### src/rtl/cpu_pkg.sv
// Shared definitions for the fetch/decode/control stage and the datapath.
// Holds opcode/funct encodings, ALU operation codes (shared with the alu),
// FSM state encoding and the instruction-class enum.
package cpu_pkg;
  localparam logic [6:0] OP_RTYPE = 7'b0110011;
  localparam logic [6:0] OP_IMM   = 7'b0010011;
  localparam logic [6:0] OP_LOAD  = 7'b0000011;
  localparam logic [6:0] OP_STORE = 7'b0100011;

  localparam logic [2:0] F3_ADD_SUB = 3'b000;
  localparam logic [2:0] F3_AND     = 3'b111;
  localparam logic [2:0] F3_OR      = 3'b110;
  localparam logic [2:0] F3_XOR     = 3'b100;
  localparam logic [2:0] F3_DOUBLE  = 3'b011;  // LD / SD width

  localparam logic [6:0] F7_BASE = 7'b0000000;
  localparam logic [6:0] F7_ALT  = 7'b0100000;  // selects SUB

  typedef enum logic [2:0] {
    ALU_ADD = 3'b000,
    ALU_SUB = 3'b001,
    ALU_AND = 3'b010,
    ALU_OR  = 3'b011,
    ALU_XOR = 3'b100
  } alu_op_e;

  typedef enum logic [2:0] {
    S_FETCH, S_DECODE, S_EXECUTE, S_MEM, S_WB
  } state_e;

  typedef enum logic [2:0] {
    IC_R, IC_I, IC_LOAD, IC_STORE, IC_ILLEGAL
  } iclass_e;
endpackage

### src/rtl/control_unit_if.sv
// Bus between the control unit and its neighbours: instruction fetch
// handshake plus the datapath control lines.
//   master: control unit (drives fetch request and controls, receives imem data)
//   slave : imem / datapath side
interface control_unit_if #(parameter int WORDSIZE = 64);
  logic [WORDSIZE-1:0] imem_addr;
  logic                imem_req;
  logic                imem_ready;
  logic [31:0]         imem_data;
  logic [4:0]          rf_addr_a;
  logic [4:0]          rf_addr_b;
  logic [4:0]          rf_write_addr;
  logic                rf_write_en;
  logic [11:0]         immediate;
  logic                mux_0_sel;
  logic                mux_1_sel;
  logic                mux_2_sel;
  logic [2:0]          alu_operation;
  logic                dm_write_en;
  logic                illegal_instr;

  modport master (
    output imem_addr, imem_req, rf_addr_a, rf_addr_b, rf_write_addr,
           rf_write_en, immediate, mux_0_sel, mux_1_sel, mux_2_sel,
           alu_operation, dm_write_en, illegal_instr,
    input  imem_ready, imem_data
  );

  modport slave (
    input  imem_addr, imem_req, rf_addr_a, rf_addr_b, rf_write_addr,
           rf_write_en, immediate, mux_0_sel, mux_1_sel, mux_2_sel,
           alu_operation, dm_write_en, illegal_instr,
    output imem_ready, imem_data
  );
endinterface

### src/rtl/control_unit_instr_decoder.sv
// Purely combinational instruction decoder.
//   ir        : instruction register
//   iclass    : R / I / LOAD / STORE / ILLEGAL
//   rs1/rs2/rd: raw register fields
//   imm       : 12-bit immediate (I/LOAD form, STORE split form, 0 for R)
//   alu_op    : ALU operation
//   mux_0_sel : ALU B from immediate; mux_1_sel: writeback from data memory
module instr_decoder
  import cpu_pkg::*;
(
  input  logic [31:0] ir,
  output iclass_e     iclass,
  output logic [4:0]  rs1,
  output logic [4:0]  rs2,
  output logic [4:0]  rd,
  output logic [11:0] imm,
  output alu_op_e     alu_op,
  output logic        mux_0_sel,
  output logic        mux_1_sel
);
  logic [6:0] opcode, f7;
  logic [2:0] f3;

  assign opcode = ir[6:0];
  assign f3     = ir[14:12];
  assign f7     = ir[31:25];
  assign rs1    = ir[19:15];
  assign rs2    = ir[24:20];
  assign rd     = ir[11:7];

  always_comb begin
    iclass    = IC_ILLEGAL;
    imm       = '0;
    alu_op    = ALU_ADD;
    mux_0_sel = 1'b0;
    mux_1_sel = 1'b0;
    case (opcode)
      OP_RTYPE: begin
        iclass = IC_R;
        case ({f7, f3})
          {F7_BASE, F3_ADD_SUB}: alu_op = ALU_ADD;
          {F7_ALT,  F3_ADD_SUB}: alu_op = ALU_SUB;
          {F7_BASE, F3_AND}:     alu_op = ALU_AND;
          {F7_BASE, F3_OR}:      alu_op = ALU_OR;
          {F7_BASE, F3_XOR}:     alu_op = ALU_XOR;
          default:               iclass = IC_ILLEGAL;
        endcase
      end
      OP_IMM: if (f3 == F3_ADD_SUB) begin
        iclass    = IC_I;
        imm       = ir[31:20];
        mux_0_sel = 1'b1;
      end
      OP_LOAD: if (f3 == F3_DOUBLE) begin
        iclass    = IC_LOAD;
        imm       = ir[31:20];
        mux_0_sel = 1'b1;
        mux_1_sel = 1'b1;
      end
      OP_STORE: if (f3 == F3_DOUBLE) begin
        iclass    = IC_STORE;
        imm       = {ir[31:25], ir[11:7]};
        mux_0_sel = 1'b1;
      end
      default: iclass = IC_ILLEGAL;
    endcase
  end
endmodule

### src/rtl/control_unit.sv
// Multi-cycle fetch/decode/control stage. Holds PC and IR, fetches over a
// ready handshake and sequences datapath controls through
// FETCH -> DECODE -> EXECUTE -> [MEM] -> [WB].
//   clk, rst : clock, synchronous active-high reset
//   bus      : fetch handshake + datapath control lines (master side)
module control_unit
  import cpu_pkg::*;
#(
  parameter int                  WORDSIZE = 64,
  parameter logic [WORDSIZE-1:0] RESET_PC = '0
) (
  input  logic            clk,
  input  logic            rst,
  control_unit_if.master  bus
);
  localparam logic [WORDSIZE-1:0] PC_STEP = WORDSIZE'(4);

  state_e              state_q, state_d;
  logic [WORDSIZE-1:0] pc_q, pc_d;
  logic [31:0]         ir_q, ir_d;

  iclass_e     iclass;
  logic [4:0]  rs1, rs2, rd;
  logic [11:0] imm;
  alu_op_e     alu_op;
  logic        m0, m1;

  instr_decoder u_dec (
    .ir(ir_q), .iclass(iclass), .rs1(rs1), .rs2(rs2), .rd(rd), .imm(imm),
    .alu_op(alu_op), .mux_0_sel(m0), .mux_1_sel(m1)
  );

  always_comb begin
    state_d = state_q;
    pc_d    = pc_q;
    ir_d    = ir_q;
    case (state_q)
      S_FETCH: if (bus.imem_ready) begin
        ir_d    = bus.imem_data;
        state_d = S_DECODE;
      end
      S_DECODE: begin
        if (iclass == IC_ILLEGAL) begin
          pc_d    = pc_q + PC_STEP;
          state_d = S_FETCH;
        end else begin
          state_d = S_EXECUTE;
        end
      end
      S_EXECUTE: state_d = (iclass == IC_LOAD || iclass == IC_STORE) ? S_MEM : S_WB;
      S_MEM: begin
        // Stores retire here; loads need WB for the synchronous read data.
        if (iclass == IC_STORE) begin
          pc_d    = pc_q + PC_STEP;
          state_d = S_FETCH;
        end else begin
          state_d = S_WB;
        end
      end
      S_WB: begin
        pc_d    = pc_q + PC_STEP;
        state_d = S_FETCH;
      end
      default: state_d = S_FETCH;
    endcase
  end

  always_ff @(posedge clk) begin
    if (rst) begin
      state_q <= S_FETCH;
      pc_q    <= RESET_PC;
      ir_q    <= '0;
    end else begin
      state_q <= state_d;
      pc_q    <= pc_d;
      ir_q    <= ir_d;
    end
  end

  // Outputs derive only from registered state; rst gates them all so a
  // strobe in flight is dropped in the same cycle reset arrives.
  logic active, fields_on;
  assign active    = !rst;
  assign fields_on = active && (state_q == S_EXECUTE || state_q == S_MEM || state_q == S_WB);

  assign bus.imem_req      = active && (state_q == S_FETCH);
  assign bus.imem_addr     = active ? pc_q : '0;
  assign bus.rf_addr_a     = fields_on ? rs1 : '0;
  assign bus.rf_addr_b     = fields_on ? rs2 : '0;
  assign bus.rf_write_addr = fields_on ? rd  : '0;
  assign bus.immediate     = fields_on ? imm : '0;
  assign bus.mux_0_sel     = fields_on && m0;
  assign bus.mux_1_sel     = fields_on && m1;
  assign bus.mux_2_sel     = 1'b0;
  assign bus.alu_operation = fields_on ? alu_op : 3'b000;
  assign bus.rf_write_en   = active && (state_q == S_WB) && (rd != 5'd0);
  assign bus.dm_write_en   = active && (state_q == S_MEM) && (iclass == IC_STORE);
  assign bus.illegal_instr = active && (state_q == S_DECODE) && (iclass == IC_ILLEGAL);
endmodule

### src/flat_wrapper.sv
// flat-port wrapper written by rule: the top's interface ports become plain ports
module control_unit_flat import cpu_pkg::*;
#(
  parameter int                  WORDSIZE = 64,
  parameter logic [WORDSIZE-1:0] RESET_PC = '0
)
  (clk, rst, bus_imem_addr, bus_imem_req, bus_rf_addr_a, bus_rf_addr_b, bus_rf_write_addr, bus_rf_write_en, bus_immediate, bus_mux_0_sel, bus_mux_1_sel, bus_mux_2_sel, bus_alu_operation, bus_dm_write_en, bus_illegal_instr, bus_imem_ready, bus_imem_data);
  control_unit_if #(.WORDSIZE(WORDSIZE)) bus_i ();
  input  logic clk;
  input  logic rst;
  output wire logic [$bits(bus_i.imem_addr)-1:0] bus_imem_addr;
  output wire logic [$bits(bus_i.imem_req)-1:0] bus_imem_req;
  output wire logic [$bits(bus_i.rf_addr_a)-1:0] bus_rf_addr_a;
  output wire logic [$bits(bus_i.rf_addr_b)-1:0] bus_rf_addr_b;
  output wire logic [$bits(bus_i.rf_write_addr)-1:0] bus_rf_write_addr;
  output wire logic [$bits(bus_i.rf_write_en)-1:0] bus_rf_write_en;
  output wire logic [$bits(bus_i.immediate)-1:0] bus_immediate;
  output wire logic [$bits(bus_i.mux_0_sel)-1:0] bus_mux_0_sel;
  output wire logic [$bits(bus_i.mux_1_sel)-1:0] bus_mux_1_sel;
  output wire logic [$bits(bus_i.mux_2_sel)-1:0] bus_mux_2_sel;
  output wire logic [$bits(bus_i.alu_operation)-1:0] bus_alu_operation;
  output wire logic [$bits(bus_i.dm_write_en)-1:0] bus_dm_write_en;
  output wire logic [$bits(bus_i.illegal_instr)-1:0] bus_illegal_instr;
  input wire logic [$bits(bus_i.imem_ready)-1:0] bus_imem_ready;
  input wire logic [$bits(bus_i.imem_data)-1:0] bus_imem_data;
  assign bus_imem_addr = bus_i.imem_addr;
  assign bus_imem_req = bus_i.imem_req;
  assign bus_rf_addr_a = bus_i.rf_addr_a;
  assign bus_rf_addr_b = bus_i.rf_addr_b;
  assign bus_rf_write_addr = bus_i.rf_write_addr;
  assign bus_rf_write_en = bus_i.rf_write_en;
  assign bus_immediate = bus_i.immediate;
  assign bus_mux_0_sel = bus_i.mux_0_sel;
  assign bus_mux_1_sel = bus_i.mux_1_sel;
  assign bus_mux_2_sel = bus_i.mux_2_sel;
  assign bus_alu_operation = bus_i.alu_operation;
  assign bus_dm_write_en = bus_i.dm_write_en;
  assign bus_illegal_instr = bus_i.illegal_instr;
  assign bus_i.imem_ready = bus_imem_ready;
  assign bus_i.imem_data = bus_imem_data;
  control_unit #(.WORDSIZE(WORDSIZE), .RESET_PC(RESET_PC)) u_core (.clk(clk), .rst(rst), .bus(bus_i));
endmodule
### config.mk
export PLATFORM = ihp-sg13g2
export DESIGN_NAME = control_unit_flat
export DESIGN_NICKNAME = d
export VERILOG_FILES = /design/src/rtl/cpu_pkg.sv /design/src/rtl/control_unit_if.sv /design/src/rtl/control_unit_instr_decoder.sv /design/src/rtl/control_unit.sv /design/src/flat_wrapper.sv
export SDC_FILE = /design/constraint.sdc
export NUM_CORES = 1
export LEC_CHECK = 0
export ABC_AREA = 1
export BUFFER_PORTS_ARGS = -buffer_cell sg13g2_buf_2
export CAP_MARGIN = 40
export CORE_MARGIN = 25
export CORE_UTILIZATION = 45
export DETAILED_ROUTE_END_ITERATION = 6
export PLACE_DENSITY = 0.69
export SETUP_SLACK_MARGIN = 0.3
export SLEW_MARGIN = 10
export SYNTH_ARGS = -nofsm -noshare
export SYNTH_HDL_FRONTEND = slang
export SYNTH_SLANG_ARGS = --single-unit
### constraint.sdc
create_clock -name clk -period 3.4 [get_ports clk]
set_input_delay 0.34 -clock clk [delete_from_list [all_inputs] [get_ports clk]]
set_output_delay 0.34 -clock clk [all_outputs]
set_load 0.01 [all_outputs]
==> results of run 1 <==
## power by group through the flow
| stage | clock network [mW] | logic, mW | registers [mW] |
|---|---|---|---|
| after detailed placement | 0 | 0.119 | 1.61 |
| after global placement | 0 | 0.118 | 1.61 |
| final | 1.07 | 0.120 | 1.59 |
| after floorplan | 0 | 0.0795 | 1.60 |
| after global routing | 1.15 | 0.139 | 1.59 |
| after CTS | 1.10 | 0.120 | 1.59 |
## critical path: stages, from the launching register on
cell,delay (ps)
dfrbpq_1,180
inv_1,60
nor3_2,160
nand4_1,460
a21oi_2,180
nand2_2,190
buf_1,200
nor2_2,110
nand2_2,80
nor2_2,90
nand2_2,70
nor2_1,90
nor2_1,60
nor3_2,60
## placed cells by master, fill, tap and decap left out, types with 9 or more instances in the layout
master / count
a21oi_1: 69
buf_1: 39
buf_16: 16
buf_2: 132
dfrbpq_1: 97
inv_1: 124
nand2_1: 54
nand2_2: 20
nand3_1: 21
nand4_1: 9
nor2_1: 139
nor2_2: 18
nor2b_1: 27
nor3_1: 44
nor3_2: 11
o21ai_1: 45
tiehi: 97
## sequential cells by signal, summed over array words and instances (netlist names)
register,flops
u_core.ir_q,32
u_core.state_q,3
u_core.pc_q,62
## synthesized netlist by cell type (all sizes together) (2+ instances only)
master	n	area share, %
a21o	5	0.64
a21oi	70	6.4
a22oi	2	0.22
and2	2	0.18
buf	31	2.3
dfrbpq	97	48
inv	113	6.3
nand2	74	6.1
nand2b	4	0.36
nand3	21	1.9
nand4	9	0.98
nor2	157	12
nor2b	31	3.0
nor3	55	5.8
nor4	6	0.76
o21ai	45	4.1
xnor2	6	0.87
## worst min-delay path by stage
| stage | endpoint | slack, ps | from |
|---|---|---|---|
| 6_report | u_core.ir_q[3] | 240 | bus_imem_data[3] |
| 5_1_grt | u_core.ir_q[27] | 190 | bus_imem_data[27] |
| 4_1_cts | u_core.ir_q[20] | 220 | bus_imem_data[20] |
| 3_5_place_dp | u_core.pc_q[35] | 280 | u_core.pc_q[35] |
| 3_3_place_gp | u_core.pc_q[35] | 270 | u_core.pc_q[35] |
| 2_1_floorplan | u_core.pc_q[35] | 260 | u_core.pc_q[35] |
## layout make-up
| class | instances | area (um2) |
|---|---|---|
| Clock buffer | 17 | 749 |
| Clock inverter | 15 | 81.6 |
| Fill cell | 1290 | 9080 |
| Inverter | 113 | 626 |
| Multi-Input combinational cell | 490 | 4370 |
| Sequential cell | 97 | 4750 |
| Tie cell | 100 | 726 |
| Timing Repair Buffer | 171 | 1480 |
## layer usage
layer	global-route usage (%)	vias to the layer above	wire [um]
Metal1	-	2848	-
Metal2	17.6	2212	11000
Metal3	11.3	58	9220
Metal4	0	0	276
Metal5	0	-	0
## cell families after synthesis
family | after synthesis
xor gates and xnor gates | 6
other | 2
DFF | 97
buffers and inverters | 144
and+or+nand+nor | 361
AOI/OAI and AO/OA | 123
## through the flow
step | instances | area, um2 | setup slack (ps) | utilization, %
after floorplan | 831 | 10700 | 1910 | -
after global placement | 971 | 12000 | 1400 | 54.7
after detailed placement | 971 | 12000 | 1280 | 54.7
after CTS | 1003 | 12800 | 1270 | 58.5
after global routing | 1003 | 12800 | 970 | 58.5
final | 1003 | 12800 | 1260 | 58.5
==> impl_metrics.tcl, run 1 <==
set metrics [dict create \
    setup_tns_ps 0 \
    hpwl_um 17000 \
    p_seq_share_pct 57.2 \
    share_comb_of_total_power_pct 4.3 \
    ys_ff_latch 97 \
    r2r_start "u_core.ir_q[12]" \
    switching_power_uw 447 \
    max_cap_violations 0 \
    n_antenna_cell 0 \
    p_sw_share_pct 16.0 \
    p_leak_nw 613 \
    grt_pass1_wl_um 32400 \
    finalCriticalPeriod_ps 2140 \
    synth_cell_types 32 \
    root_buffer "buf_8" \
    synth_area_per_cell_um2 13.6 \
    cts_resized 0 \
    seq_area_frac_synth_pct 47.5 \
    worst_slew_pin_slew_ps 489 \
    p_total_mw 2.79 \
    vias 5118 \
    worst_clock_skew_ps 20.7 \
    nets 1025 \
    finalWeightedCongestion 0.569 \
    irDropWorstVdd_mv 7.13 \
    drtPass1Iterations 4 \
    syn_to_final_growth_pct 27.9 \
    slew_headroom_pct 80.5 \
    clock.fmax_mhz 468 \
    io_pins 136 \
    wire_per_inst_um 20.4 \
    intPower_mw 2.34 \
    min_path_type "input port to register" \
    report.final.slew_viol_count 0 \
    crit_arrival_ps 2310 \
    synthFlopType "dfrbpq_1" \
    drv_fanout 1 \
    post_synth_xor_area_fraction_pct 0.871 \
    hold_viol_final 0 \
    cts_tree "built" \
    path_max_fanout 8 \
    portBuffers 132 \
    holdWs_ps 238 \
    dieArea_um2 39600 \
    drt_iter0_markers 234 \
    cp-end-kind "register" \
    startpoint "u_core.ir_q[12]" \
    row_count 39 \
    die_x_um 199 \
    insertion_delay_ps 310 \
    start_kind "register" \
    syn_area_um2 10000 \
    muxShareOfSynthArea_pct 0 \
    yosys_warnings 1 \
    overflow 0 \
    taps 0 \
    rsz0062_at_grt "no" \
    postCtsSetupBuffers 0 \
    die_h_um 199 \
    routed_wl_um 20500 \
    crit_path_end "u_core.pc_q[11]" \
    status "finished, violations left" \
    r2r_end "u_core.pc_q[11]" \
    postSynthCellCount 733 \
    initial_core_util_pct 45.7 \
    powerDensity_nw_per_um2 218 \
    worstRegToRegCells 13 \
    cts_hold_repair.buffers 0 \
    clockPowerShare_pct 38.5 \
    gr-usage-all-layers_pct 7.05 \
    synth_compound_gate_area_share_pct 11.5 \
    grt_pass1_vias 5237 \
    regToRegSetupSlack_ps 1260 \
    synth_comb_area_leader "simple AND/OR/NAND/NOR gates" \
    synth-simple-area-share_pct 31.3 \
    drtAntennaViolNets 0 \
    hold_depth 3 \
    drc 0 \
    vias_per_cell 5.10 \
    cts_inserted_buffers 17 \
    layout-drive-gt1-share_pct 20.7 \
    core_um2 21900 \
    violations "fanout limit" \
    htreeDepth 4 \
    post-route-period-util_pct 62.8 \
    antenna_found_initial 0 \
    clkTransAtPathRegs_ps 30 \
    cp.required_ps 3570 \
    crit_type "register to register" \
    grt_max_degree 17 \
    setup_viol 0 \
    cts.sinks 97 \
    cts_buffer_depth 2 \
]
(Power assumes the default switching activity.)
==> inputs of run 2 (changes only) <==
--- a/config.mk
+++ b/config.mk
@@ -5,13 +5,13 @@
 export SDC_FILE = /design/constraint.sdc
 export NUM_CORES = 1
 export LEC_CHECK = 0
-export ABC_AREA = 1
+export ABC_AREA = 0
 export BUFFER_PORTS_ARGS = -buffer_cell sg13g2_buf_2
 export CAP_MARGIN = 40
 export CORE_MARGIN = 25
 export CORE_UTILIZATION = 45
 export DETAILED_ROUTE_END_ITERATION = 6
-export PLACE_DENSITY = 0.69
+export PLACE_DENSITY = 0.71
 export SETUP_SLACK_MARGIN = 0.3
 export SLEW_MARGIN = 10
 export SYNTH_ARGS = -nofsm -noshare
==> constraint.sdc (replaced) <==
create_clock -name clk -period 1.85 [get_ports clk]
set_input_delay 0.185 -clock clk [delete_from_list [all_inputs] [get_ports clk]]
set_output_delay 0.185 -clock clk [all_outputs]
set_load 0.01 [all_outputs]
==> impl_metrics.tcl, run 2 <==
set metrics [dict create \
    status "finished, violations left" \
    violations "fanout limit" \
    grt_pass1_wl_um 35700 \
    p_total_mw 5.12 \
    crit_slowest_cell "and4_2" \
    hp-start "bus_imem_data[1]" \
    crit_chain "nand2b_1 > mux2_1 > nor2_2 > buf_1 > and4_2 > and2_1 > buf_2" \
    max_cap_violations 0 \
    grt_util_metal4_pct 0 \
    dpl_cell_area_um2 12300 \
    row_count 40 \
    min_to "u_core.ir_q[1]" \
    hold_depth 3 \
    io_pins 136 \
    htreeDepth 4 \
    finalWeightedCongestion 0.539 \
    yosysTopAreaCell "dfrbpq_1" \
    post-route-period-util_pct 87.3 \
    root_buffer "buf_8" \
    hpwl_um 17900 \
    syn_to_final_growth_pct 36.3 \
    largest_reg_flops 62 \
    synth_top_area_share_pct 45.1 \
    r2r_end "u_core.pc_q[25]" \
    drt_iter0_markers 263 \
    slew_headroom_pct 90.1 \
    layout-drive-gt1-share_pct 25.8 \
    drv_fanout 1 \
    hold_viol_final 0 \
    worstRegToRegCells 10 \
    cts.sinks 97 \
    overflow 0 \
    final_common_cell "buf_2" \
    nets 1020 \
    top_regs "u_core.pc_q: 62 flops, u_core.ir_q: 32 flops, u_core.state_q: 3 flops" \
    taps 0 \
    fillers 1227 \
    drc 0 \
    synth_area_per_cell_um2 15.6 \
    drtPass1Iterations 4 \
    portBuffers 132 \
    die_h_um 203 \
    path_max_fanout 8 \
    min_path_type "input port to register" \
    p_leak_nw 624 \
    yosys-top-cells-count "dfrbpq_1, nand2_1, nor2_1" \
    finalCriticalPeriod_ps 1620 \
    initial_core_util_pct 45.7 \
    worst_slew_pin_slew_ps 248 \
    start_kind "register" \
    busiest_layer "Metal2" \
    cts_inserted_buffers 17 \
    wire_per_inst_um 24.0 \
    final_util_pct 62.4 \
    clkTransAtPathRegs_ps 30 \
    insertion_delay_ps 290 \
    routed_wl_um 24000 \
    r2r_start "u_core.ir_q[13]" \
    core_um2 23000 \
    yosys_warnings 1 \
    dieArea_um2 41200 \
    report.final.slew_viol_count 0 \
    grtUsagemetal3_pct 11.1 \
    ys_ff_latch 97 \
    synthTopCellsByArea "dfrbpq_1, nand2_1, xnor2_1, nor2_1, nor2b_1" \
    crit_arrival_ps 1430 \
    slowest_delay_ps 260 \
    synthFlopType "dfrbpq_1" \
    final_cell_mix "buf_2, tiehi, dfrbpq_1" \
    antenna_found_initial 0 \
    die_x_um 203 \
    seq_area_frac_synth_pct 45.1 \
    syn_area_um2 10500 \
    grt_max_degree 17 \
    grt_pass1_vias 5343 \
    regMostFlops "u_core.pc_q" \
    post-synth-top-count-cell "dfrbpq_1" \
    cts_buffer_depth 2 \
    cp-end-kind "output port" \
    cp.required_ps 1660 \
    regToRegSetupSlack_ps 260 \
    vias 5455 \
    postSynthCellCount 673 \
    rsz0062_at_grt "yes" \
    powerDensity_nw_per_um2 357 \
    clock.fmax_mhz 619 \
    setup_viol 0 \
    stdcell_area_um2 14300 \
    cts_tree "built" \
    synth_cell_types 34 \
    drtAntennaViolNets 0 \
    setup_tns_ps 0 \
    vias_per_cell 5.47 \
    worst_clock_skew_ps 3.54 \
    n_antenna_cell 0 \
    grt_util_metal2_pct 19.1 \
    irDropWorstVdd_mv 4.70 \
    crit_type "register to output port" \
    gr-usage-all-layers_pct 7.35 \
]
==> run 2: changes by cell type in the layout (fill, tap and decap cells not counted), moves of 15 or more <==
cell,delta
a21oi_1,-31
and2_1,+28
buf_1,+44
buf_2,+18
inv_1,-95
mux2_1,+22
nand2_1,+24
nor2_1,-65
nor2_2,-15
nor2b_1,+31
nor3_1,-38
nor4_2,+27
o21ai_1,-41
xnor2_1,+34
==> run 2: cell type report <==
type | instances | area [um2] | area share [%]
clock buffers | 17 | 749 | 5.22
clock inverters | 15 | 81.6 | 0.569
inverters | 15 | 83.5 | 0.582
multi-input cells | 500 | 5350 | 37.3
flip-flops and latches | 97 | 4770 | 33.3
tie cells | 100 | 726 | 5.06
repair buffers | 254 | 2580 | 18.0
==> run 2: per-layer routing <==
metal | vias to the layer above | wire length, um | part of all wire [%]
Metal3 | 136 | 9780 | 41
Metal2 | 2432 | 13400 | 56
Metal5 | - | 0 | 0
Metal1 | 2887 | - | -
Metal4 | 0 | 831 | 3.5
==> run 2: report_power, final <==
group          switching (mW)  internal, mW  total, mW
Clock                   0.663          1.32       1.98
Sequential             0.0219          2.89       2.91
Combinational           0.143        0.0821      0.225
Total                   0.828          4.29       5.12
==> run 2: logic make-up after synthesis <==
| group | Yosys count | share of synthesized area (%) |
|---|---|---|
| AOI/OAI and AO/OA | 52 | 4.77 |
| xor gates and xnor gates | 40 | 5.52 |
| buffers and inverters | 74 | 6.52 |
| DFF | 97 | 45.1 |
| muxes | 22 | 3.79 |
| other | 2 | 0.138 |
| and+or+nand+nor | 386 | 34.1 |
==> run 2: how the worst max path moves through the flow <==
stage                       from                    to  slack [ps]  cells past startpoint
2_1_floorplan    u_core.ir_q[31]       u_core.pc_q[38]         410                      8
5_1_grt        u_core.state_q[0]      bus_immediate[6]         160                      7
6_report       u_core.state_q[0]      bus_immediate[6]         230                      7
4_1_cts           u_core.ir_q[2]  bus_alu_operation[0]         270                      7
3_3_place_gp     u_core.ir_q[13]       u_core.pc_q[38]         220                     10
3_5_place_dp      u_core.pc_q[3]       u_core.pc_q[56]         170                      8
==> run 2: stage by stage <==
| step | cells | hold WS [ps] | setup slack (ps) |
|---|---|---|---|
| floorplan | 771 | 275 | 413 |
| finish | 998 | 61.0 | 235 |
| CTS | 965 | 38.9 | 265 |
| global placement | 909 | 286 | 223 |
| global route | 998 | 34.8 | 160 |
| detailed placement | 909 | 291 | 173 |
==> run 2: repair_timing <==
action,in CTS,in global routing
setup endpoints to repair,84,88
gates resized for setup,36,71
setup buffers,24,33
pin swaps,17,80
hold buffers,0,0
==> run 2: critical path, delay by kind of cell, from the launching register on <==
kind | cells | cell delay [ps]
flip-flops | 1 | 190
AND/OR/NAND/NOR | 4 | 590
multiplexers | 1 | 140
buffers and inverters | 2 | 200
==> inputs of run 3 (changes only) <==
--- a/config.mk
+++ b/config.mk
@@ -5,13 +5,13 @@
 export SDC_FILE = /design/constraint.sdc
 export NUM_CORES = 1
 export LEC_CHECK = 0
-export ABC_AREA = 0
+export ABC_AREA = 1
 export BUFFER_PORTS_ARGS = -buffer_cell sg13g2_buf_2
 export CAP_MARGIN = 40
 export CORE_MARGIN = 25
 export CORE_UTILIZATION = 45
 export DETAILED_ROUTE_END_ITERATION = 6
-export PLACE_DENSITY = 0.71
+export PLACE_DENSITY = 0.72
 export SETUP_SLACK_MARGIN = 0.3
 export SLEW_MARGIN = 10
 export SYNTH_ARGS = -nofsm -noshare
==> impl_metrics.tcl, run 3 (synthesized netlist as in run 1, its figures left out) <==
set metrics [dict create \
    grt_pass1_vias 5377 \
    fillers 1201 \
    row_count 39 \
    gr-usage-all-layers_pct 7.42 \
    start_kind "register" \
    final_cell_mix "buf_2, inv_1, nor2_1" \
    vias 5473 \
    layout-drive-gt1-share_pct 29.9 \
    largest_reg_flops 62 \
    taps 0 \
    drtPass1Iterations 6 \
    crit_type "register to output port" \
    dieArea_um2 39600 \
    hold_viol_final 0 \
    rsz0062_at_grt "yes" \
    status "finished, violations left" \
    drc 0 \
    hpwl_um 17500 \
    finalWeightedCongestion 0.569 \
    nets 1114 \
    irDropWorstVdd_mv 11.4 \
    setup_tns_ps 0 \
    multi_input_area_um2 4700 \
    n_antenna_cell 0 \
    syn_to_final_growth_pct 39.3 \
    cp.required_ps 1660 \
    cts.sinks 97 \
    die_h_um 199 \
    violations "fanout limit" \
    powerDensity_nw_per_um2 370 \
    setup_viol 0 \
    crit_arrival_ps 1470 \
    drtAntennaViolNets 0 \
    path_max_fanout 5 \
    intPower_mw 4.32 \
    path_delay_family "buffers and inverters" \
    clockPowerShare_pct 38.2 \
    clkTransAtPathRegs_ps 30 \
    top_regs "u_core.pc_q: 62 flops, u_core.ir_q: 32 flops, u_core.state_q: 3 flops" \
    crit_chain "nor2_2 > nand2_2 > nor2_2 > buf_1 > nand3_1 > buf_1 > o21ai_1 > buf_2 > a21o_1 > buf_2" \
    p_leak_nw 563 \
    core_um2 21900 \
    p_sw_share_pct 16.3 \
    crit_slowest_cell "dfrbpq_1" \
    critical_path_buf_inv_count 4 \
    max_cap_violations 0 \
    p_total_mw 5.16 \
    switching_power_uw 839 \
    drv_fanout 1 \
    wl_metal4_um 374 \
    htreeDepth 4 \
    portBuffers 132 \
    initial_core_util_pct 45.7 \
    worst_slew_pin_slew_ps 284 \
    routed_wl_um 22900 \
    root_buffer "buf_8" \
    post-route-period-util_pct 89.3 \
    cts_buffer_depth 2 \
    vias_per_cell 5.01 \
    final_common_cell "buf_2" \
    io_pins 136 \
    overflow 0 \
    finalCriticalPeriod_ps 1650 \
    holdWs_ps 57.8 \
    clock.fmax_mhz 605 \
    min_path_type "input port to register" \
    die_x_um 199 \
    slew_headroom_pct 88.7 \
    slowest_delay_ps 180 \
    grt_max_degree 17 \
    drt_iter0_markers 287 \
    grt_pass1_wl_um 33700 \
    final_util_pct 63.7 \
    regMostFlops "u_core.pc_q" \
    report.final.slew_viol_count 0 \
    insertion_delay_ps 300 \
    worst_clock_skew_ps 3.68 \
    antenna_found_initial 0 \
    wl_metal2_um 12300 \
    cts_tree "built" \
    wl_metal3_um 10200 \
    share_comb_of_total_power_pct 5.0 \
    cp-end-kind "output port" \
    seq_area_um2 4780 \
    regToRegSetupSlack_ps 210 \
    wire_per_inst_um 21.0 \
    p_seq_share_pct 56.8 \
    cts_inserted_buffers 17 \
]
run 3: cell count changes in the layout (fill, tap and decap cells not counted), sizes merged, moves of 10 or more:
cell   previous run  this run
nand4            19         9
inv              30       128
xnor2            40         6
o21ai             4        45
a21oi            39        70
mux2             22         0
nor2             77       157
nand2            86        74
nor4             38         6
and4             12         0
and2             30         2
nor3             17        55
nor2b            58        31
run 3: power groups by stage:
stage / Combinational (mW) / Sequential (mW) / Clock [mW]
after detailed placement: 0.223 / 2.95 / 0
after CTS: 0.231 / 2.93 / 2.00
after global routing: 0.293 / 2.93 / 2.09
final: 0.258 / 2.93 / 1.97
after global placement: 0.220 / 2.95 / 0
after floorplan: 0.146 / 2.95 / 0
run 3: worst reg2reg max path, stage by stage (launching register included):
cell and delay, ps:
dfrbpq_1 180, nor2_2 80, nand2_2 90, nor2_2 90, nand4_1 170, a21oi_2 120
nand2_2 150, buf_8 130, nor2_2 60, nand2_2 60, nor2_2 90, nand2_2 90
nor2_2 90, nor2_2 50, nor3_2 60
run 3: cell type report:
cell class / instances / area share [%]
sequential: 97 / 34.3
tie: 100 / 5.21
multi-input combinational: 490 / 33.8
clock buffer: 17 / 5.38
clock inverter: 15 / 0.586
timing repair buffer: 260 / 16.0
inverter: 113 / 4.72
run 3: worst paths after layout:
kind	from	to	cells past startpoint
min reg2reg	u_core.ir_q[15]	u_core.ir_q[15]	2
max reg2reg	u_core.ir_q[3]	u_core.pc_q[11]	14
min	rst	u_core.state_q[1]	2
max	u_core.ir_q[3]	bus_immediate[4]	10
run 3: per-stage QoR:
step	area (um2)	worst slack, ps	std cells
final	13900	197	1092
after global routing	13900	85.3	1092
after CTS	13200	257	1038
after detailed placement	12000	170	978
after global placement	12000	203	978
after floorplan	10700	396	831
run 3: timing repair:
action,4_1_cts,5_1_grt
setup buffers,28,54
setup endpoints to repair,52,84
hold buffers,0,0
resized for setup,29,92
pin swaps,19,39
run 3: per-layer routing:
layer | global-route usage, % | share of wire, % | up-vias
Metal5 | 0 | 0.022 | -
Metal4 | 0.0676 | 1.6 | 4
Metal3 | 12.4 | 45 | 87
Metal2 | 17.8 | 54 | 2366
Metal1 | - | - | 3016
